This design was run with modified .lib files in place of the original ASAP7 PDK's. Gate delays, capacitances and power were changed (see the excerpt below), so these are not the results of the original ASAP7. The PDK's .lef, .gds and wire RC files are unchanged.

[config.mk]
export PLATFORM = asap7
export DESIGN_NAME = iodelay_cal
export DESIGN_NICKNAME = d
export VERILOG_FILES = /design/src/rtl/iodelay_cal.sv
export SDC_FILE = /design/constraint.sdc
export NUM_CORES = 1
export LEC_CHECK = 0
export ABC_AREA = 1
export BC_NLDM_LIB_FILES = /design/modified/asap7sc7p5t_AO_RVT_FF_nldm_211120.lib /design/modified/asap7sc7p5t_INVBUF_RVT_FF_nldm_220122.lib /design/modified/asap7sc7p5t_OA_RVT_FF_nldm_211120.lib /design/modified/asap7sc7p5t_SIMPLE_RVT_FF_nldm_211120.lib /design/modified/asap7sc7p5t_SEQ_RVT_FF_nldm_220123.lib
export BUFFER_PORTS_ARGS = -buffer_cell BUFx2_ASAP7_75t_R
export CORE_MARGIN = 1.2
export CORE_UTILIZATION = 50
export CORNER = BC
export DETAILED_ROUTE_END_ITERATION = 16
export PLACE_DENSITY = 0.76
export SYNTH_ARGS = -nofsm -noshare
export SYNTH_HDL_FRONTEND = slang
export SYNTH_SLANG_ARGS = --single-unit
[constraint.sdc]
# times in ps, capacitances in fF
create_clock -name clk -period 1300 [get_ports clk]
set_input_delay 195 -clock clk [delete_from_list [all_inputs] [get_ports clk]]
set_output_delay 195 -clock clk [all_outputs]
set_load 1 [all_outputs]
[src/rtl/iodelay_cal.sv]
// Input-delay calibration: sweeps every tap of an external delay line, finds the
// widest contiguous window where the lane matches the training pattern, and parks in its centre.
module iodelay_cal #(
   parameter int P_DATA_NBIT  = 1,
   parameter int P_DELAY_NBIT = 5,
   parameter int P_SETTLE     = 8,
   parameter int P_CHECK      = 64
) (
   input  logic                    clk,
   input  logic                    rst,
   input  logic                    in_start,
   input  logic [P_DATA_NBIT-1:0]  in_pattern,
   input  logic [P_DATA_NBIT-1:0]  in_dio,
   output logic [P_DELAY_NBIT-1:0] out_delay,
   output logic                    out_delay_we,
   output logic                    out_busy,
   output logic                    out_done,
   output logic                    out_fail,
   output logic [P_DELAY_NBIT-1:0] out_win_start,
   output logic [P_DELAY_NBIT:0]   out_win_len
);

   localparam int CNT_NBIT = $clog2(P_SETTLE + P_CHECK + 3);

   localparam logic [CNT_NBIT-1:0]     CNT_ONE     = CNT_NBIT'(1);
   localparam logic [CNT_NBIT-1:0]     CNT_STROBE  = CNT_NBIT'(2);
   localparam logic [CNT_NBIT-1:0]     CNT_WR_END  = CNT_NBIT'(1);
   localparam logic [CNT_NBIT-1:0]     CNT_SET_END = CNT_NBIT'(P_SETTLE - 1);
   localparam logic [CNT_NBIT-1:0]     CNT_CHK_END = CNT_NBIT'(P_CHECK - 1);
   localparam logic [CNT_NBIT-1:0]     CNT_APP_END = CNT_NBIT'(P_SETTLE + 1);
   localparam logic [P_DELAY_NBIT-1:0] TAP_ONE     = P_DELAY_NBIT'(1);
   localparam logic [P_DELAY_NBIT-1:0] TAP_LAST    = {P_DELAY_NBIT{1'b1}};
   localparam logic [P_DELAY_NBIT:0]   LEN_ONE     = (P_DELAY_NBIT + 1)'(1);

   typedef enum logic [2:0] {
      S_IDLE,
      S_WRITE,
      S_SETTLE,
      S_CHECK,
      S_NEXT,
      S_APPLY,
      S_DONE
   } state_t;

   state_t                  state_q,      state_d;
   logic [CNT_NBIT-1:0]     cnt_q,        cnt_d;
   logic [P_DELAY_NBIT-1:0] tap_q,        tap_d;
   logic [P_DELAY_NBIT-1:0] delay_q,      delay_d;
   logic [P_DELAY_NBIT-1:0] restore_q,    restore_d;
   logic                    bad_q,        bad_d;
   logic [P_DELAY_NBIT:0]   run_len_q,    run_len_d;
   logic [P_DELAY_NBIT-1:0] run_start_q,  run_start_d;
   logic [P_DELAY_NBIT:0]   best_len_q,   best_len_d;
   logic [P_DELAY_NBIT-1:0] best_start_q, best_start_d;
   logic                    fail_q,       fail_d;
   logic [P_DELAY_NBIT-1:0] win_start_q,  win_start_d;
   logic [P_DELAY_NBIT:0]   win_len_q,    win_len_d;
   logic [P_DELAY_NBIT:0]   final_sum;

   always_ff @(posedge clk or posedge rst) begin
      if (rst) begin
         state_q      <= S_IDLE;
         cnt_q        <= '0;
         tap_q        <= '0;
         delay_q      <= '0;
         restore_q    <= '0;
         bad_q        <= 1'b0;
         run_len_q    <= '0;
         run_start_q  <= '0;
         best_len_q   <= '0;
         best_start_q <= '0;
         fail_q       <= 1'b0;
         win_start_q  <= '0;
         win_len_q    <= '0;
      end else begin
         state_q      <= state_d;
         cnt_q        <= cnt_d;
         tap_q        <= tap_d;
         delay_q      <= delay_d;
         restore_q    <= restore_d;
         bad_q        <= bad_d;
         run_len_q    <= run_len_d;
         run_start_q  <= run_start_d;
         best_len_q   <= best_len_d;
         best_start_q <= best_start_d;
         fail_q       <= fail_d;
         win_start_q  <= win_start_d;
         win_len_q    <= win_len_d;
      end
   end

   always_comb begin
      state_d      = state_q;
      cnt_d        = cnt_q;
      tap_d        = tap_q;
      delay_d      = delay_q;
      restore_d    = restore_q;
      bad_d        = bad_q;
      run_len_d    = run_len_q;
      run_start_d  = run_start_q;
      best_len_d   = best_len_q;
      best_start_d = best_start_q;
      fail_d       = fail_q;
      win_start_d  = win_start_q;
      win_len_d    = win_len_q;
      final_sum    = '0;

      unique case (state_q)
         S_IDLE: begin
            if (in_start) begin
               state_d      = S_WRITE;
               cnt_d        = '0;
               tap_d        = '0;
               delay_d      = '0;
               restore_d    = delay_q;
               run_len_d    = '0;
               run_start_d  = '0;
               best_len_d   = '0;
               best_start_d = '0;
            end
         end
         S_WRITE: begin
            cnt_d = cnt_q + CNT_ONE;
            if (cnt_q == CNT_WR_END) begin
               state_d = S_SETTLE;
               cnt_d   = '0;
            end
         end
         S_SETTLE: begin
            cnt_d = cnt_q + CNT_ONE;
            bad_d = 1'b0;
            if (cnt_q == CNT_SET_END) begin
               state_d = S_CHECK;
               cnt_d   = '0;
            end
         end
         S_CHECK: begin
            cnt_d = cnt_q + CNT_ONE;
            bad_d = bad_q | (in_dio != in_pattern);
            if (cnt_q == CNT_CHK_END) begin
               state_d = S_NEXT;
               cnt_d   = '0;
            end
         end
         S_NEXT: begin
            // NOTE: the run/best updates below read earlier _d assignments of this same
            // block, so the whole window bookkeeping settles within the one NEXT cycle.
            if (!bad_q) begin
               run_len_d = run_len_q + LEN_ONE;
               if (run_len_q == '0) run_start_d = tap_q;
            end
            if (bad_q || (tap_q == TAP_LAST)) begin
               if (run_len_d > best_len_q) begin
                  best_len_d   = run_len_d;
                  best_start_d = run_start_d;
               end
               run_len_d = '0;
            end
            if (tap_q == TAP_LAST) begin
               state_d   = S_APPLY;
               final_sum = {1'b0, best_start_d} + ((best_len_d - LEN_ONE) >> 1);
               delay_d   = (best_len_d == '0) ? restore_q : final_sum[P_DELAY_NBIT-1:0];
            end else begin
               state_d = S_WRITE;
               tap_d   = tap_q + TAP_ONE;
               delay_d = tap_q + TAP_ONE;
            end
         end
         S_APPLY: begin
            cnt_d = cnt_q + CNT_ONE;
            if (cnt_q == CNT_APP_END) begin
               state_d     = S_DONE;
               cnt_d       = '0;
               win_start_d = best_start_q;
               win_len_d   = best_len_q;
               fail_d      = (best_len_q == '0);
            end
         end
         S_DONE: state_d = S_IDLE;
         default: state_d = S_IDLE;
      endcase
   end

   // Strobe and status are decoded from the registered state, so they clear with rst too.
   assign out_delay     = delay_q;
   assign out_delay_we  = (state_q == S_WRITE) || ((state_q == S_APPLY) && (cnt_q < CNT_STROBE));
   assign out_busy      = (state_q != S_IDLE);
   assign out_done      = (state_q == S_DONE);
   assign out_fail      = fail_q;
   assign out_win_start = win_start_q;
   assign out_win_len   = win_len_q;

endmodule

[asap7_excerpts/config.mk]
# Excerpt of asap7/config.mk
# The design's config.mk overrides what is set with ?=.
export DONT_USE_CELLS          = *x1p*_ASAP7* *xp*_ASAP7*
export DONT_USE_CELLS          += SDF* ICG*
export IO_PLACER_H             ?= M4
export IO_PLACER_V             ?= M5
export MIN_ROUTING_LAYER       ?= M2
export MIN_CLK_ROUTING_LAYER   ?= M4
export MAX_ROUTING_LAYER       ?= M7
[asap7_excerpts/tech.lef]
# Excerpt of asap7/lef/asap7_tech_1x_201209.lef
LAYER M1
  TYPE ROUTING ;
  DIRECTION VERTICAL ;
  PITCH 0.036 ;
  WIDTH 0.018 ;
END M1
LAYER M2
  TYPE ROUTING ;
  DIRECTION HORIZONTAL ;
  WIDTH 0.018 ;
  PITCH 0.045 0.036 ;
END M2
LAYER M3
  TYPE ROUTING ;
  DIRECTION VERTICAL ;
  PITCH 0.036 ;
  WIDTH 0.018 ;
END M3
LAYER M4
  TYPE ROUTING ;
  DIRECTION HORIZONTAL ;
  PITCH 0.048 ;
  WIDTH 0.024 ;
END M4
LAYER M5
  TYPE ROUTING ;
  DIRECTION VERTICAL ;
  PITCH 0.048 ;
  WIDTH 0.024 ;
END M5
LAYER M6
  TYPE ROUTING ;
  DIRECTION HORIZONTAL ;
  PITCH 0.064 ;
  WIDTH 0.032 ;
END M6
LAYER M7
  TYPE ROUTING ;
  DIRECTION VERTICAL ;
  PITCH 0.064 ;
  WIDTH 0.032 ;
  TYPE ROUTING ;
  DIRECTION VERTICAL ;
END M7
# Excerpt of asap7/lef/asap7sc7p5t_28_R_1x_220121a.lef
SITE asap7sc7p5t
  CLASS CORE ;
  SIZE 0.054 BY 0.270 ;
END asap7sc7p5t
[asap7_excerpts/setRC.tcl]
# Excerpt of asap7/setRC.tcl
# kohm/um and fF/um, for estimates until the routed wires are extracted.
set_layer_rc -layer M2 -resistance 4.62311E-02 -capacitance 1.84542E-01
set_layer_rc -layer M3 -resistance 3.63251E-02 -capacitance 1.53955E-01
set_layer_rc -layer M4 -resistance 2.03083E-02 -capacitance 1.89434E-01
set_layer_rc -layer M5 -resistance 1.93005E-02 -capacitance 1.71593E-01
set_layer_rc -layer M6 -resistance 1.18619E-02 -capacitance 1.76146E-01
set_layer_rc -layer M7 -resistance 1.25311E-02 -capacitance 1.47030E-01
set_wire_rc -signal -resistance 3.23151E-02 -capacitance 1.73323E-01
set_wire_rc -clock -resistance 5.13971E-02 -capacitance 1.44549E-01
[asap7_excerpts/modified/cells.lib]
/* Modified .lib (not the original ASAP7 values) */
/* An excerpt, not the whole library; the values are the modified ones that the flow read. Cells:
   for some kinds of gate, the type with the most total area after synthesis of the first run. It
   also covers part of the worst setup path after layout of the first run. Delay tables are given
   for some arcs of that path, cut to the rows and columns near its slews and loads. Where several
   tables fit an arc's edges, the slowest sets its delay; tables that set no delay on this path are
   left out. The other tables are samples, cut to their first index points. Units and nominal
   conditions, the same in each file, are given once. Everything else is left out. */
/* /design/modified/asap7sc7p5t_AO_RVT_FF_nldm_211120.lib (modified) */
library (asap7sc7p5t_AO_RVT_FF_nldm_211120) {
  delay_model : table_lookup;
  capacitive_load_unit (1,ff);
  leakage_power_unit : "1pW";
  time_unit : "1ps";
  voltage_unit : "1V";
  nom_voltage : 0.77;
  lu_table_template (delay_template_7x7_x1) {
    variable_1 : input_net_transition;
    variable_2 : total_output_net_capacitance;
  }
  cell (AO32x1_ASAP7_75t_R) {
    area : 0.11664;
    leakage_power () {
      value : 40.5247;
    }
    pin (Y) {
      direction : output;
      function : "(A1 * A2 * A3) + (B1 * B2)";
      timing () {
        related_pin : "A1";
        timing_sense : positive_unate;
        timing_type : combinational;
        cell_rise (delay_template_7x7_x1) {
          index_1 ("5, 10");
          index_2 ("0.72, 1.44, 2.88");
          values ( \
            "30.9382, 35.8757, 44.2864", \
            "33.4364, 38.3629, 46.7883" \
          );
        }
      }
    }
    pin (A1) {
      direction : input;
      capacitance : 0.533696;
      rise_capacitance : 0.528992;
      fall_capacitance : 0.533696;
    }
    pin (A2) {
      direction : input;
      capacitance : 0.450948;
      rise_capacitance : 0.450948;
      fall_capacitance : 0.447732;
    }
    pin (A3) {
      direction : input;
      capacitance : 0.49675;
      rise_capacitance : 0.49675;
      fall_capacitance : 0.493279;
    }
    pin (B1) {
      direction : input;
      capacitance : 0.466473;
      rise_capacitance : 0.465753;
      fall_capacitance : 0.466473;
    }
    pin (B2) {
      direction : input;
      capacitance : 0.425365;
      rise_capacitance : 0.425365;
      fall_capacitance : 0.420437;
    }
  }
}
/* /design/modified/asap7sc7p5t_INVBUF_RVT_FF_nldm_220122.lib (modified) */
library (asap7sc7p5t_INVBUF_RVT_FF_nldm_211120) {
  lu_table_template (delay_template_7x7_x1) {
    variable_1 : input_net_transition;
    variable_2 : total_output_net_capacitance;
  }
  power_lut_template (power_template_7x7_x1) {
    variable_1 : input_transition_time;
    variable_2 : total_output_net_capacitance;
  }
  cell (BUFx2_ASAP7_75t_R) {
    area : 0.0729;
    leakage_power () {
      value : 60.0152;
    }
    pin (Y) {
      direction : output;
      function : "A";
      timing () {
        related_pin : "A";
        timing_sense : positive_unate;
        timing_type : combinational;
        cell_rise (delay_template_7x7_x1) {
          index_1 ("5, 10");
          index_2 ("1.44, 2.88, 5.76");
          values ( \
            "21.8161, 25.7479, 32.7197", \
            "24.4375, 28.3592, 35.3353" \
          );
        }
      }
    }
    pin (A) {
      direction : input;
      capacitance : 0.565501;
      rise_capacitance : 0.565501;
      fall_capacitance : 0.565172;
    }
  }
  cell (INVx1_ASAP7_75t_R) {
    area : 0.04374;
    leakage_power () {
      value : 21.8529;
    }
    pin (Y) {
      direction : output;
      function : "!A";
      internal_power () {
        related_pin : "A";
        rise_power (power_template_7x7_x1) {
          index_1 ("5, 10");
          index_2 ("0.72, 1.44");
          values ( \
            "0.251344, 0.258861", \
            "0.242001, 0.246525" \
          );
        }
      }
    }
    pin (A) {
      direction : input;
      capacitance : 0.663205;
      rise_capacitance : 0.663168;
      fall_capacitance : 0.663205;
    }
  }
  cell (INVx4_ASAP7_75t_R) {
    area : 0.08748;
    pin (Y) {
      direction : output;
      function : "!A";
      timing () {
        related_pin : "A";
        timing_sense : negative_unate;
        timing_type : combinational;
        cell_fall (delay_template_7x7_x1) {
          index_1 ("20, 40, 80");
          index_2 ("2.88, 5.76, 11.52");
          values ( \
            "8.91263, 12.4305, 17.8499", \
            "11.1518, 15.9041, 23.1365", \
            "13.7971, 20.0686, 29.6401" \
          );
        }
      }
    }
    pin (A) {
      direction : input;
      capacitance : 2.5155;
      rise_capacitance : 2.5155;
      fall_capacitance : 2.51192;
    }
  }
}
/* /design/modified/asap7sc7p5t_OA_RVT_FF_nldm_211120.lib (modified) */
library (asap7sc7p5t_OA_RVT_FF_nldm_211120) {
  lu_table_template (delay_template_7x7_x1) {
    variable_1 : input_net_transition;
    variable_2 : total_output_net_capacitance;
  }
  cell (OA21x2_ASAP7_75t_R) {
    area : 0.10206;
    leakage_power () {
      value : 91.1626;
    }
    pin (Y) {
      direction : output;
      function : "(A1 * B) + (A2 * B)";
      timing () {
        related_pin : "A1";
        timing_sense : positive_unate;
        timing_type : combinational;
        cell_rise (delay_template_7x7_x1) {
          index_1 ("5, 10, 20");
          index_2 ("1.44, 2.88");
          values ( \
            "21.4609, 24.9333", \
            "23.4663, 26.9394", \
            "27.311, 30.7484" \
          );
        }
      }
    }
    pin (A1) {
      direction : input;
      capacitance : 0.822415;
      rise_capacitance : 0.81146;
      fall_capacitance : 0.822415;
    }
    pin (A2) {
      direction : input;
      capacitance : 0.862492;
      rise_capacitance : 0.862492;
      fall_capacitance : 0.8624;
    }
    pin (B) {
      direction : input;
      capacitance : 0.846307;
      rise_capacitance : 0.846307;
      fall_capacitance : 0.836905;
    }
  }
}
/* /design/modified/asap7sc7p5t_SIMPLE_RVT_FF_nldm_211120.lib (modified) */
library (asap7sc7p5t_SIMPLE_RVT_FF_nldm_250407) {
  lu_table_template (delay_template_7x7) {
    variable_1 : input_net_transition;
    variable_2 : total_output_net_capacitance;
  }
  power_lut_template (power_template_7x7) {
    variable_1 : input_transition_time;
    variable_2 : total_output_net_capacitance;
  }
  cell (AND2x2_ASAP7_75t_R) {
    area : 0.08748;
    cell_leakage_power : 62.1449;
    leakage_power () {
      value : 62.1449;
    }
    pin (Y) {
      direction : output;
      function : "(A * B)";
      timing () {
        related_pin : "A";
        timing_sense : positive_unate;
        timing_type : combinational;
        cell_rise (delay_template_7x7) {
          index_1 ("5, 10");
          index_2 ("1.44, 2.88, 5.76");
          values ( \
            "26.974, 31.5928, 39.5602", \
            "28.7745, 33.3888, 41.3457" \
          );
        }
      }
    }
    pin (A) {
      direction : input;
      capacitance : 0.554216;
      rise_capacitance : 0.554216;
      fall_capacitance : 0.543151;
    }
    pin (B) {
      direction : input;
      capacitance : 0.565471;
      rise_capacitance : 0.564616;
      fall_capacitance : 0.565471;
    }
  }
  cell (FAx1_ASAP7_75t_R) {
    area : 0.20412;
    cell_leakage_power : 138.159;
    leakage_power () {
      value : 138.159;
    }
    pin (CON) {
      direction : output;
      function : "(!A * !B) + (!A * !CI) + (!B * !CI)";
      timing () {
        related_pin : "B";
        timing_sense : negative_unate;
        timing_type : combinational;
        when : "(!A * CI)";
        cell_rise (delay_template_7x7) {
          index_1 ("10, 20");
          index_2 ("2.88, 5.76");
          values ( \
            "27.7432, 42.5337", \
            "30.7468, 45.6211" \
          );
        }
      }
    }
    pin (SN) {
      direction : output;
      function : "(A * B * !CI) + (A * !B * CI) + (!A * B * CI) + (!A * !B * !CI)";
    }
    pin (A) {
      direction : input;
      capacitance : 2.10458;
      rise_capacitance : 2.10458;
      fall_capacitance : 2.10264;
    }
    pin (B) {
      direction : input;
      capacitance : 2.30924;
      rise_capacitance : 2.30587;
      fall_capacitance : 2.30924;
    }
    pin (CI) {
      direction : input;
      capacitance : 1.70083;
      rise_capacitance : 1.69851;
      fall_capacitance : 1.70083;
    }
  }
  cell (NAND2x1_ASAP7_75t_R) {
    area : 0.08748;
    cell_leakage_power : 31.3998;
    leakage_power () {
      value : 31.3998;
    }
    pin (Y) {
      direction : output;
      function : "(!A) + (!B)";
      internal_power () {
        related_pin : "B";
        rise_power (power_template_7x7) {
          index_1 ("5, 10, 20");
          index_2 ("0.72, 1.44");
          values ( \
            "0.393668, 0.430406", \
            "0.359048, 0.390923", \
            "0.346809, 0.365878" \
          );
        }
      }
    }
    pin (A) {
      direction : input;
      capacitance : 1.21925;
      rise_capacitance : 1.21925;
      fall_capacitance : 1.1812;
    }
    pin (B) {
      direction : input;
      capacitance : 1.22102;
      rise_capacitance : 1.2192;
      fall_capacitance : 1.22102;
    }
  }
  cell (NAND3x1_ASAP7_75t_R) {
    area : 0.16038;
    pin (Y) {
      direction : output;
      function : "(!A) + (!B) + (!C)";
      timing () {
        related_pin : "A";
        timing_sense : negative_unate;
        timing_type : combinational;
        cell_rise (delay_template_7x7) {
          index_1 ("10, 20");
          index_2 ("0.72, 1.44");
          values ( \
            "8.99086, 11.1593", \
            "11.5277, 14.2829" \
          );
        }
      }
    }
    pin (A) {
      direction : input;
      capacitance : 1.60537;
      rise_capacitance : 1.60039;
      fall_capacitance : 1.60537;
    }
    pin (B) {
      direction : input;
      capacitance : 1.56161;
      rise_capacitance : 1.56161;
      fall_capacitance : 1.5109;
    }
    pin (C) {
      direction : input;
      capacitance : 1.50675;
      rise_capacitance : 1.50675;
      fall_capacitance : 1.45059;
    }
  }
  cell (OR2x2_ASAP7_75t_R) {
    area : 0.08748;
    cell_leakage_power : 53.3995;
    leakage_power () {
      value : 53.3995;
    }
    pin (Y) {
      direction : output;
      function : "(A) + (B)";
      timing () {
        related_pin : "A";
        timing_sense : positive_unate;
        timing_type : combinational;
        cell_rise (delay_template_7x7) {
          index_1 ("40, 80");
          index_2 ("1.44, 2.88, 5.76");
          values ( \
            "40.7955, 45.0357, 52.4787", \
            "50.8657, 55.3316, 62.8626" \
          );
        }
      }
    }
    pin (A) {
      direction : input;
      capacitance : 0.734872;
      rise_capacitance : 0.718734;
      fall_capacitance : 0.734872;
    }
    pin (B) {
      direction : input;
      capacitance : 0.732214;
      rise_capacitance : 0.732214;
      fall_capacitance : 0.731483;
    }
  }
  cell (TIEHIx1_ASAP7_75t_R) {
    area : 0.04374;
    cell_leakage_power : 0.501611;
    leakage_power () {
      value : 0.501611;
    }
    pin (H) {
      direction : output;
      function : "1";
    }
  }
  cell (XNOR2x2_ASAP7_75t_R) {
    area : 0.16038;
    pin (Y) {
      direction : output;
      function : "(A * B) + (!A * !B)";
      timing () {
        related_pin : "A";
        timing_sense : negative_unate;
        timing_type : combinational;
        when : "!B";
        cell_fall (delay_template_7x7) {
          index_1 ("20, 40, 80");
          index_2 ("1.44, 2.88");
          values ( \
            "40.9384, 44.6583", \
            "45.6382, 49.3586", \
            "52.0917, 55.8043" \
          );
        }
      }
    }
    pin (A) {
      direction : input;
      capacitance : 1.52596;
      rise_capacitance : 1.51692;
      fall_capacitance : 1.52596;
    }
    pin (B) {
      direction : input;
      capacitance : 1.43022;
      rise_capacitance : 1.43022;
      fall_capacitance : 1.29469;
    }
  }
  cell (XOR2x2_ASAP7_75t_R) {
    area : 0.16038;
    cell_leakage_power : 119.867;
    leakage_power () {
      value : 119.867;
    }
    pin (Y) {
      direction : output;
      function : "(A * !B) + (!A * B)";
    }
    pin (A) {
      direction : input;
      capacitance : 1.40411;
      rise_capacitance : 1.29539;
      fall_capacitance : 1.40411;
    }
    pin (B) {
      direction : input;
      capacitance : 1.52525;
      rise_capacitance : 1.52525;
      fall_capacitance : 1.51603;
    }
  }
}
/* /design/modified/asap7sc7p5t_SEQ_RVT_FF_nldm_220123.lib (modified) */
library (asap7sc7p5t_SEQ_RVT_FF_nldm_220123) {
  lu_table_template (delay_template_7x7) {
    variable_1 : input_net_transition;
    variable_2 : total_output_net_capacitance;
  }
  power_lut_template (passive_power_template_7x1) {
    variable_1 : input_transition_time;
  }
  cell (DFFASRHQNx1_ASAP7_75t_R) {
    area : 0.37908;
    leakage_power () {
      value : 123.936;
    }
    pin (QN) {
      direction : output;
      function : "IQN";
      timing () {
        related_pin : "CLK";
        timing_sense : non_unate;
        timing_type : rising_edge;
        cell_fall (delay_template_7x7) {
          index_1 ("10, 20, 40, 80");
          index_2 ("5.76, 11.52");
          values ( \
            "68.9306, 87.4175", \
            "72.2687, 90.7524", \
            "77.2017, 95.6967", \
            "83.7555, 102.27" \
          );
        }
      }
    }
    pin (CLK) {
      direction : input;
      capacitance : 0.518247;
      rise_capacitance : 0.518247;
      fall_capacitance : 0.518047;
      internal_power () {
        when : "(!D * !RESETN * !SETN * !QN)";
        rise_power (passive_power_template_7x1) {
          index_1 ("5, 10");
          values ( \
            "0.431505, 0.425261" \
          );
        }
      }
    }
    pin (D) {
      direction : input;
      capacitance : 0.642132;
      rise_capacitance : 0.642132;
      fall_capacitance : 0.639126;
    }
    pin (RESETN) {
      direction : input;
      capacitance : 0.826996;
      rise_capacitance : 0.826996;
      fall_capacitance : 0.824312;
    }
    pin (SETN) {
      direction : input;
      capacitance : 1.19939;
      rise_capacitance : 1.19697;
      fall_capacitance : 1.19939;
    }
    ff (IQN,IQNN) {
      clear : "!SETN";
      clocked_on : "CLK";
      next_state : "!D";
      preset : "!RESETN";
    }
  }
}
Results with the modified .lib:
Cells and area after synthesis of the first run, for the excerpt's cell types
cells by type
  library cell      number  total area (um^2)
  DFFASRHQNx1       60      22.745
  NAND2x1           120     10.498
  NAND3x1           35      5.613
  INVx1             103     4.505
  OA21x2            27      2.756
  AO32x1            21      2.449
  XOR2x2            7       1.123
  OR2x2             7       0.612
  BUFx2             8       0.583
  INVx4             5       0.437
  FAx1              2       0.408
  AND2x2            2       0.175
  XNOR2x2           1       0.160
  TIEHIx1           1       0.044
  other types (14)  83      9.739
  all cells         482     61.848

Worst setup path after layout of the first run, arc by arc
Extracted parasitics: loads include the wires, and delays are computed at the effective capacitance, not at the whole load.

launch
  kind = flip-flop to flip-flop
  launch clock arrival = 81.5 ps

arc by arc
  library cell      timing arc  transitions  wire delay to the input (ps)  input transition (ps)  load capacitance (fF)  arc delay (ps)
  DFFASRHQNx1       CLK->QN     rise->fall   0.0                           26.2                   8.78                   82.9
  NAND2x2           A->Y        fall->rise   1.2                           68.8                   3.87                   27.5
  INVx4             A->Y        rise->fall   0.3                           30.4                   3.31                   10.6
  NAND3x2           A->Y        fall->rise   0.2                           13.5                   12.95                  26.5
  INVx4             A->Y        rise->fall   1.6                           61.0                   5.06                   16.6
  NAND3x2           A->Y        fall->rise   0.2                           23.2                   5.36                   19.2
  NAND2x1           B->Y        rise->fall   0.3                           32.1                   2.67                   15.7
  NAND2x1           B->Y        fall->rise   0.2                           21.0                   1.26                   12.7
  NAND2x1           B->Y        rise->fall   0.1                           20.1                   1.69                   10.9
  NAND3x1           A->Y        fall->rise   0.1                           14.3                   1.27                   11.9
  NAND2x1           B->Y        rise->fall   0.1                           18.0                   1.36                   9.5
  INVx2             A->Y        fall->rise   0.1                           12.2                   2.57                   10.7
  [... 3 more ...]  n/a         n/a          n/a                           n/a                    n/a                    n/a
  NAND2x1           B->Y        fall->rise   0.1                           23.0                   4.67                   23.6
  XNOR2x2           A->Y        rise->fall   0.3                           35.5                   2.73                   47.8
  NAND2x1           B->Y        fall->rise   0.2                           17.8                   0.88                   10.4
  INVx1             A->Y        rise->fall   0.1                           13.6                   2.38                   13.9
  FAx1              B->CON      fall->rise   0.2                           18.9                   4.52                   38.8
  OR2x2             A->Y        rise->rise   0.2                           66.5                   1.63                   48.0
  NAND3x1           B->Y        rise->fall   0.1                           17.6                   3.20                   14.3
  NAND2x1           B->Y        fall->rise   0.3                           26.4                   1.30                   13.9
  NAND2x1           B->Y        rise->fall   0.1                           18.5                   1.71                   10.6
  NAND3x1           A->Y        fall->rise   0.1                           13.9                   1.29                   11.8
  NAND2x1           B->Y        rise->fall   0.1                           23.7                   1.66                   11.3
  NAND3x1           A->Y        fall->rise   0.1                           14.8                   0.80                   10.5

end of the path
  arrival time = 670.5 ps
  data required time = 1369.1 ps
  path slack = 698.6 ps

Results with the modified .lib:
==> impl_metrics.toml, run 1 <==
[worst_setup_path]
critPathLaunchType = "flop"
arrival_ps = 670
worst_path_most_repeated_cell = "NAND2x1"
cp_slowest_cell = "DFFASRHQNx1"
critPathMaxStageDelay_ps = 83
r2r_cells = 26
cp_max_fo = 12
cp_data_required_time_ps = 1369
path_class = "flop to flop"
endpoint_kind = "flop"

[min_path]
hold_depth = 1
hold_class = "flop to flop"

[detailed_routing]
routed_via_density = 6.283
first_iter_violations = 54
drc = 0
drt_wl_total_microns = 1081
dr.pass1.iters = 4
vias = 4084
ant_nets = 0
wl_per_cell_microns = 1.663

[die]
ios = 25
dieArea_sq_um = 182.8
core.rowCount = 40
start_util_pct = 51.73
die_h_microns = 13.52
core_sq_um = 119.6
die_w_microns = 13.52

[global_routing]
grt_start_max_net_pins = 61
grt_pass1_vias = 3901
grt_util_all_layers_pct = 7.540
grt_pass1_wl_microns = 1797
grt.overflow.total = 0

[pwr]
p_sw_share_pct = 21.80
p_total_mw = 0.1279
power.switching_mw = 0.02788
clkPwrFrac_pct = 49.5
combPwrFrac_pct = 3.1
p_int_mw = 0.09995
p_per_area_mw_per_mm2 = 1841
irDropWorstVdd_uv = 1109
p_seq_share_pct = 47.4
p_leak_nw = 23.88

[clocking]
worstSkewPairLatency_ps = 82
clock_path_buffers = 2
ctsRootBufferMaster = "BUFx4"
post-cts-setup-buffer-count = 0
cts_tree = "done"
cts.sinks = 60
ctsHoldBuffers = 0
cts-buffers-inserted = 9
cts-htree-levels = 3
cts_resized = 0
cts.clk_slew.worst_paths_ps = 26

[run]
drv_cap = 0

[timing]
period_share_pct = 46.26
setup_viol = 0
finalClockSkew_ps = 4.664
worst_pin_slew_ps = 263.1
relSlewSlack_pct = 17.77
timing.fmax_mhz = 1663
final.min_clock_period_ps = 601.4
rsz0062_at_grt = "false"
setup_tns_ps = 0
slew_viol_final = 0
hold_viol = 0

[status]
run_status = "completed"

[synthesis]
synth_cell_types = 28
ys_seq_elements = 60
synth_ff_type = "DFFASRHQNx1"
ys_seq_area_share_pct = 36.78
syn-cell-area_sq_um = 61.85
avgSynthCellArea_sq_um = 0.1283
async_reset_ff_share_pct = 100.0
syn_inst = 482
yosysWarnings = 1

[finish]
insertedDiodeCount = 0
layout.nets = 574
final_cell_mix = "NAND2x1, INVx1, DFFASRHQNx1, TIEHIx1, NAND3x1"
layout_commonest_cell = "NAND2x1"
fill_cells = 604
drive_gt1_share_pct = 21.93
area_growth_pct = 12.26

[placed_design]
place_hpwl_microns = 819.9
gp_congestion = 0.5775
portBuffers = 24
synthesized netlist by cell type, types with 3 or more instances:
master / number / share of area (%)
NAND3x1: 35 / 9.1
XOR2x2: 7 / 1.8
BUFx2: 8 / 0.94
INVx1: 103 / 7.3
INVx4: 5 / 0.71
OA21x2: 27 / 4.5
OAI21x1: 8 / 1.5
OAI22x1: 4 / 0.94
DFFASRHQNx1: 60 / 37
AO32x1: 21 / 4.0
AO21x1: 22 / 3.1
OR2x2: 7 / 0.99
NAND2x2: 16 / 3.8
NAND2x1: 120 / 17
MAJx2: 3 / 0.64
OR4x1: 6 / 0.99
NAND3x2: 4 / 1.9
INVx2: 11 / 1.0
routing by layer:
layer / part of all wire (%) / routed length, microns / track usage, %
M2: 38 / 411 / 16.67
M3: 53 / 570 / 16.04
M4: 7.3 / 79 / 2.078
M5: 1.9 / 21 / 1.823
M6: 0 / 0 / 0
M7: 0 / 0 / 0
sequential cells by signal (all words and copies together), names as in the netlist, 3 cells and up:
register,cells
run_len_q,6
restore_q,5
out_delay,5
best_len_q,6
out_win_start,5
best_start_q,5
out_win_len,6
state_q,3
cnt_q,7
tap_q,5
run_start_q,5
worst max-delay path, delay by kind of cell, from the launching register on:
family	cells	cell delay, ps
AND/OR/NAND/NOR	20	359
adder cells (fa/ha/maj)	1	39
XOR/XNOR	1	48
buffers and inverters	4	52
flip-flops	1	83
through the flow:
step,util [%],hold WS (ps),setup slack [ps],instance area (sq um),cells
6_report,58.07,53.29,698.6,69.43,650
5_1_grt,58.07,55.33,676.5,69.43,650
4_1_cts,58.07,53.68,700.0,69.43,650
3_5_place_dp,56.56,53.21,703.0,67.62,636
3_3_place_gp,56.56,51.33,711.6,67.62,636
2_1_floorplan,-,49.53,759.5,64.43,541
power groups by stage:
stage | logic, mW | registers [mW] | clock network (mW)
2_1_floorplan | 0.00314 | 0.0627 | 0
3_3_place_gp | 0.00385 | 0.0626 | 0
3_5_place_dp | 0.00387 | 0.0626 | 0
4_1_cts | 0.00388 | 0.0606 | 0.0644
5_1_grt | 0.00426 | 0.0606 | 0.0663
6_report | 0.00395 | 0.0606 | 0.0633
layout make-up:
cell class	count	area, sq um	share of cell area (%)
tie cells	60	2.624	3.780
repair buffers	25	1.837	2.646
flip-flops and latches	60	22.74	32.76
inverters	121	5.803	8.358
multi-input cells	290	32.28	46.49
clock buffers	14	1.808	2.604
well taps	80	2.333	3.360
worst paths after layout:
check | startpoint | endpoint | slack, ps
max in group asynchronous | rst | run_start_q[2] | 1070
min reg2reg | out_fail | out_fail | 53
min in group asynchronous | rst | out_win_len[5] | 172
max | bad_q | out_delay[4] | 699
min | out_fail | out_fail | 53
max reg2reg | bad_q | out_delay[4] | 699
kinds of logic after synthesis:
family	Yosys count	share of synthesized area (%)
buffers and inverters	131	10.96
adder cells (fa/ha/maj)	5	1.297
flip-flops	60	36.78
XOR/XNOR	8	2.074
AND/OR/NAND/NOR	194	34.63
other	1	0.07072
AO/OA/AOI/OAI	83	14.19
Note: power is estimated with default switching activity, not from simulation.
==> run 2: changes to the inputs <==
==> constraint.sdc (replaced) <==
# times in ps, capacitances in fF
create_clock -name clk -period 570 [get_ports clk]
set_input_delay 85.5 -clock clk [delete_from_list [all_inputs] [get_ports clk]]
set_output_delay 85.5 -clock clk [all_outputs]
set_load 1 [all_outputs]
Results with the modified .lib:
==> run 2 against run 1 <==
First-iteration DRC count increased by 44%. Power grew 110%. Die area unchanged.
==> impl_metrics.toml, run 2 (synthesis gave the netlist of run 1 again) <==
[global_routing]
grt.overflow.total = 0
grt_pass1_wl_microns = 1832
grt_util_all_layers_pct = 7.690
grt_start_max_net_pins = 38
grt_pass1_vias = 3939

[detailed_routing]
first_iter_violations = 78
wl_per_cell_microns = 1.664
drc = 0
vias = 4235
ant_nets = 0
drt_wl_total_microns = 1110
routed_via_density = 6.349
dr.pass1.iters = 4

[timing]
hold_viol = 0
slew_viol_final = 0
rsz0062_at_grt = "true"
final.min_clock_period_ps = 557.9
period_share_pct = 97.88
worst_pin_slew_ps = 158.8
timing.fmax_mhz = 1792
finalWorstSetupSlack_ps = 12.09
finalClockSkew_ps = 5.115
setup_tns_ps = 0
setup_viol = 0
relSlewSlack_pct = 50.36

[clocking]
cts-htree-levels = 3
cts_tree = "done"
cts.clk_slew.worst_paths_ps = 25
worstSkewPairLatency_ps = 82
clock_path_buffers = 2
cts-buffers-inserted = 9
cts.sinks = 60
ctsRootBufferMaster = "BUFx4"

[worst_setup_path]
critPathLaunchType = "flop"
cp_data_required_time_ps = 638
critPathBufInv = 4
worst_path_most_repeated_cell = "NAND2x1"
endpoint_kind = "flop"
cp_max_fo = 6
path_class = "flop to flop"
arrival_ps = 626
critPathMaxStageDelay_ps = 81
crit_family = "simple AND/OR/NAND/NOR gates"
cp_slowest_cell = "DFFASRHQNx1"

[placed_design]
dpl_worst_slack_ps = 0.4790
gp_congestion = 0.5397
place_hpwl_microns = 845
portBuffers = 24
dpl_cell_area_sq_um = 68.32

[die]
start_util_pct = 51.73
core.rowCount = 40
die_h_microns = 13.52
dieArea_sq_um = 182.8
die_w_microns = 13.52
core_sq_um = 119.6
ios = 25

[finish]
final_cell_mix = "NAND2x1, INVx1, DFFASRHQNx1, TIEHIx1, NAND3x1"
regMostFlops = "cnt_q"
insertedDiodeCount = 0
fill_cells = 639
layout.nets = 591
largest_reg_flops = 7
drive_gt1_share_pct = 24.87
layout_commonest_cell = "NAND2x1"
area_growth_pct = 14.55
final_area_sq_um = 70.84

[status]
run_status = "completed"

[pwr]
p_per_area_mw_per_mm2 = 3750
p_leak_nw = 25.49
p_total_mw = 0.2657
irDropWorstVdd_uv = 1886

[run]
drv_cap = 0

[min_path]
hold_class = "input port to async pin"
## run 2: cell type report
cell class	count	area [sq um]	area share [%]
flip-flops and latches	60	22.74	32.11
well taps	80	2.333	3.293
multi-input cells	290	32.40	45.73
tie cells	60	2.624	3.704
repair buffers	42	3.441	4.857
clock inverters	1	0.07290	0.1029
clock buffers	13	1.385	1.955
inverters	121	5.847	8.253
## run 2: where the power goes
| part | switching, mW | total, mW | internal [mW] |
|---|---|---|---|
| Clock | 0.0565 | 0.119 | 0.0622 |
| Combinational | 0.00792 | 0.00915 | 0.00121 |
| Sequential | 0.000000000000000309 | 0.138 | 0.138 |
| Total | 0.0644 | 0.266 | 0.201 |
## run 2: worst paths after layout
| path | start | endpoint | slack, ps | depth (start not counted) |
|---|---|---|---|---|
| worst min register to register | out_fail | out_fail | 53 | 1 |
| worst min-delay path | rst | out_win_len[1] | 25 | 2 |
| worst max register to register | bad_q | out_delay[4] | 12 | 26 |
| min in group clk | out_fail | out_fail | 53 | 1 |
| max in group asynchronous | rst | restore_q[0] | 416 | 3 |
| worst max-delay path | bad_q | out_delay[4] | 12 | 26 |
## run 2: per-layer routing
metal,global-route usage [%],routed length [microns],vias to the layer above
M1,-,-,1643
M2,17.03,417,2382
M3,16.40,589,188
M4,1.969,84,22
M5,1.913,18,0
M6,0,0,0
M7,0,0,-
## run 2: timing repair
action,4_1_cts,5_1_grt
hold buffers,0,0
cloned,0,0
setup buffers,0,9
resized for setup,1,7
hold endpoints to repair,0,0
setup endpoints to repair,1,5
pin swaps,3,21
## run 2: worst reg2reg max path, delay by kind of cell, from the launching register on
family,cells,stage delay [ps]
xor+xnor,1,47
fa+ha+maj,1,34
buf+inv,4,46
flops,1,81
simple gates,20,337
## run 2: metrics by stage
| stage | util, % | hold WS, ps | instances |
|---|---|---|---|
| after floorplan | - | 49.53 | 541 |
| after global routing | 59.26 | 23.90 | 667 |
| final | 59.26 | 25.42 | 667 |
| after global placement | 57.15 | 51.21 | 644 |
| after detailed placement | 57.15 | 52.80 | 644 |
| after CTS | 58.39 | 25.94 | 658 |
==> run 3: changes to the inputs <==
--- a/config.mk
+++ b/config.mk
@@ -8,6 +8,7 @@
 export ABC_AREA = 1
 export BC_NLDM_LIB_FILES = /design/modified/asap7sc7p5t_AO_RVT_FF_nldm_211120.lib /design/modified/asap7sc7p5t_INVBUF_RVT_FF_nldm_220122.lib /design/modified/asap7sc7p5t_OA_RVT_FF_nldm_211120.lib /design/modified/asap7sc7p5t_SIMPLE_RVT_FF_nldm_211120.lib /design/modified/asap7sc7p5t_SEQ_RVT_FF_nldm_220123.lib
 export BUFFER_PORTS_ARGS = -buffer_cell BUFx2_ASAP7_75t_R
+export CORE_ASPECT_RATIO = 0.75
 export CORE_MARGIN = 1.2
 export CORE_UTILIZATION = 50
 export CORNER = BC
Results with the modified .lib:
==> run 3 against run 2 <==
The run now ends with negative setup slack unresolved. Clock skew barely moved. Combinational power decreased by 2%. Critical path depth down 1. Setup slack worse by 14 ps. Final cell count shrank 0.90%. Sequential share of layout area is 0.59 points lower. Register-to-register slack got worse by 14 ps. Clock power increased by 43%. Sequential power hardly changed. Largest cell class unchanged. Largest power group is now the clock network. Flip-flop and latch count stayed put. Non-clock buffer count up 2.
==> impl_metrics.toml, run 3 (synthesis gave the netlist of run 1 again) <==
[status]
run_status = "finished with violations"
violations = "negative setup slack"

[finish]
final_util_pct = 59.67
area_growth_pct = 16.69
insertedDiodeCount = 0
final_cell_mix = "NAND2x1, INVx1, DFFASRHQNx1, TIEHIx1, NAND3x1"
largest_reg_flops = 7
drive_gt1_share_pct = 26.23
layout_commonest_cell = "NAND2x1"
regMostFlops = "cnt_q"
layout.nets = 593
fill_cells = 619

[timing]
final.min_clock_period_ps = 571.9
relSlewSlack_pct = 15.68
worst_pin_slew_ps = 269.8
hold_viol = 0
rsz0062_at_grt = "true"
period_share_pct = 100.3
slew_viol_final = 0
finalClockSkew_ps = 5.139
timing.fmax_mhz = 1748
setup_viol = 1
finalWorstSetupSlack_ps = -1.932
setup_tns_ps = -1.932

[global_routing]
grt_pass1_vias = 4002
grt.overflow.total = 0
grt_start_max_net_pins = 61
grt_pass1_wl_microns = 1901
grt_util_all_layers_pct = 7.940

[pwr]
p_per_area_mw_per_mm2 = 4391
p_total_mw = 0.3169
p_leak_nw = 27.04
irDropWorstVdd_uv = 2192

[detailed_routing]
ant_nets = 0
wl_m4_microns = 111
wl_m2_microns = 438
dr.pass1.iters = 4
routed_via_density = 6.520
m3_length_microns = 589
first_iter_violations = 134
wl_per_cell_microns = 1.753
vias = 4310
drt_wl_total_microns = 1159
drc = 0

[clocking]
cts_tree = "done"
clock_path_buffers = 2
ctsHoldBuffers = 0
cts-buffers-inserted = 9
ctsRootBufferMaster = "BUFx4"
worstSkewPairLatency_ps = 83
cts.sinks = 60
cts-htree-levels = 3
cts.clk_slew.worst_paths_ps = 28

[worst_setup_path]
crit_start = "bad_q"
cp_max_fo = 6
r2r_setup_slack_ps = -2
cp-endpoint = "out_delay[4]"
endpoint_kind = "flop"
path_class = "flop to flop"
arrival_ps = 638
r2r_start = "bad_q"
r2r_cells = 25
critPathLaunchType = "flop"
r2r_end = "out_delay[4]"
cp_data_required_time_ps = 636

[die]
core_sq_um = 120.9
die_w_microns = 15.24
start_util_pct = 51.14
die_h_microns = 12.03
core.rowCount = 35
dieArea_sq_um = 183.4
ios = 25

[placed_design]
portBuffers = 24
place_hpwl_microns = 873.2
gp_congestion = 0.5761
dpl_worst_slack_ps = -2.893

[min_path]
hold_class = "flop to flop"

[run]
drv_cap = 0
-- run 3: cell count changes in the layout (fill, tap and decap cells not counted) --
cell	previous run	this run
BUFx12f	0	1
AND2x2	2	1
NAND2x1	118	113
BUFx24	0	1
BUFx3	16	14
BUFx2	24	25
BUFx6f	2	5
BUFx4f	4	2
NAND2x2	18	23
BUFx12	0	2
AND2x4	0	1
-- run 3: cell type report --
| type | count | area, sq um | area share (%) |
|---|---|---|---|
| Inverter | 121 | 5.847 | 8.101 |
| Clock inverter | 1 | 0.07290 | 0.1010 |
| Timing Repair Buffer | 44 | 3.966 | 5.495 |
| Tie cell | 60 | 2.624 | 3.636 |
| Multi-Input combinational cell | 290 | 32.75 | 45.37 |
| Sequential cell | 60 | 22.74 | 31.52 |
| Clock buffer | 15 | 2.129 | 2.949 |
| Tap cell | 70 | 2.041 | 2.828 |
-- run 3: power breakdown --
| group | internal, mW | total, mW | leakage (nW) | switching [mW] |
|---|---|---|---|---|
| combinational | 0.000994 | 0.00897 | 21.3 | 0.00795 |
| clock | 0.108 | 0.170 | 1.29 | 0.0618 |
| sequential | 0.138 | 0.138 | 4.42 | 0.000000000000000287 |
-- run 3: per-layer routing --
layer  vias to the layer above  part of all wire, %  track usage [%]
M5                           0                  1.6            1.688
M7                           -                    0                0
M3                         262                   51            15.98
M4                          25                  9.6            2.342
M6                           0                    0                0
M1                        1649                    -                -
M2                        2374                   38            18.67
-- run 3: worst min-delay path by stage --
| stage | end | startpoint | cells after the start |
|---|---|---|---|
| after floorplan | out_fail | out_fail | 1 |
| after global placement | out_fail | out_fail | 1 |
| after detailed placement | out_fail | out_fail | 1 |
| after CTS | out_fail | out_fail | 1 |
| after global routing | out_fail | out_fail | 1 |
| final | out_fail | out_fail | 1 |
-- run 3: worst max-delay path, stage by stage, from the launching register on --
cell and delay (ps):
DFFASRHQNx1 80, NAND2x2 26, INVx4 10, NAND3x2 30, INVx4 15, NAND3x2 25
NAND2x2 13, NAND2x1 12, NAND2x1 11, NAND3x1 13, NAND2x1 10, INVx2 11
NAND2x2 13, NAND2x2 23, BUFx6f 33, NAND2x2 10, NAND2x2 17, XOR2x2 38
FAx1 37, OR2x2 47, NAND3x1 14, NAND2x1 16, NAND2x1 10, NAND3x1 12
NAND2x1 11, NAND3x1 10
-- run 3: metrics by stage --
step,instance area [sq um],hold WS [ps],cells
2_1_floorplan,64.43,49.53,541
3_3_place_gp,67.83,51.20,631
3_5_place_dp,67.83,52.17,631
4_1_cts,70.22,52.32,649
5_1_grt,72.17,53.41,661
6_report,72.17,51.87,661
-- run 3: timing repair --
item | 4_1_cts | 5_1_grt
pin swaps | 3 | 20
endpoints found under the setup margin | 3 | 4
resized for setup | 1 | 14
setup buffers | 2 | 12
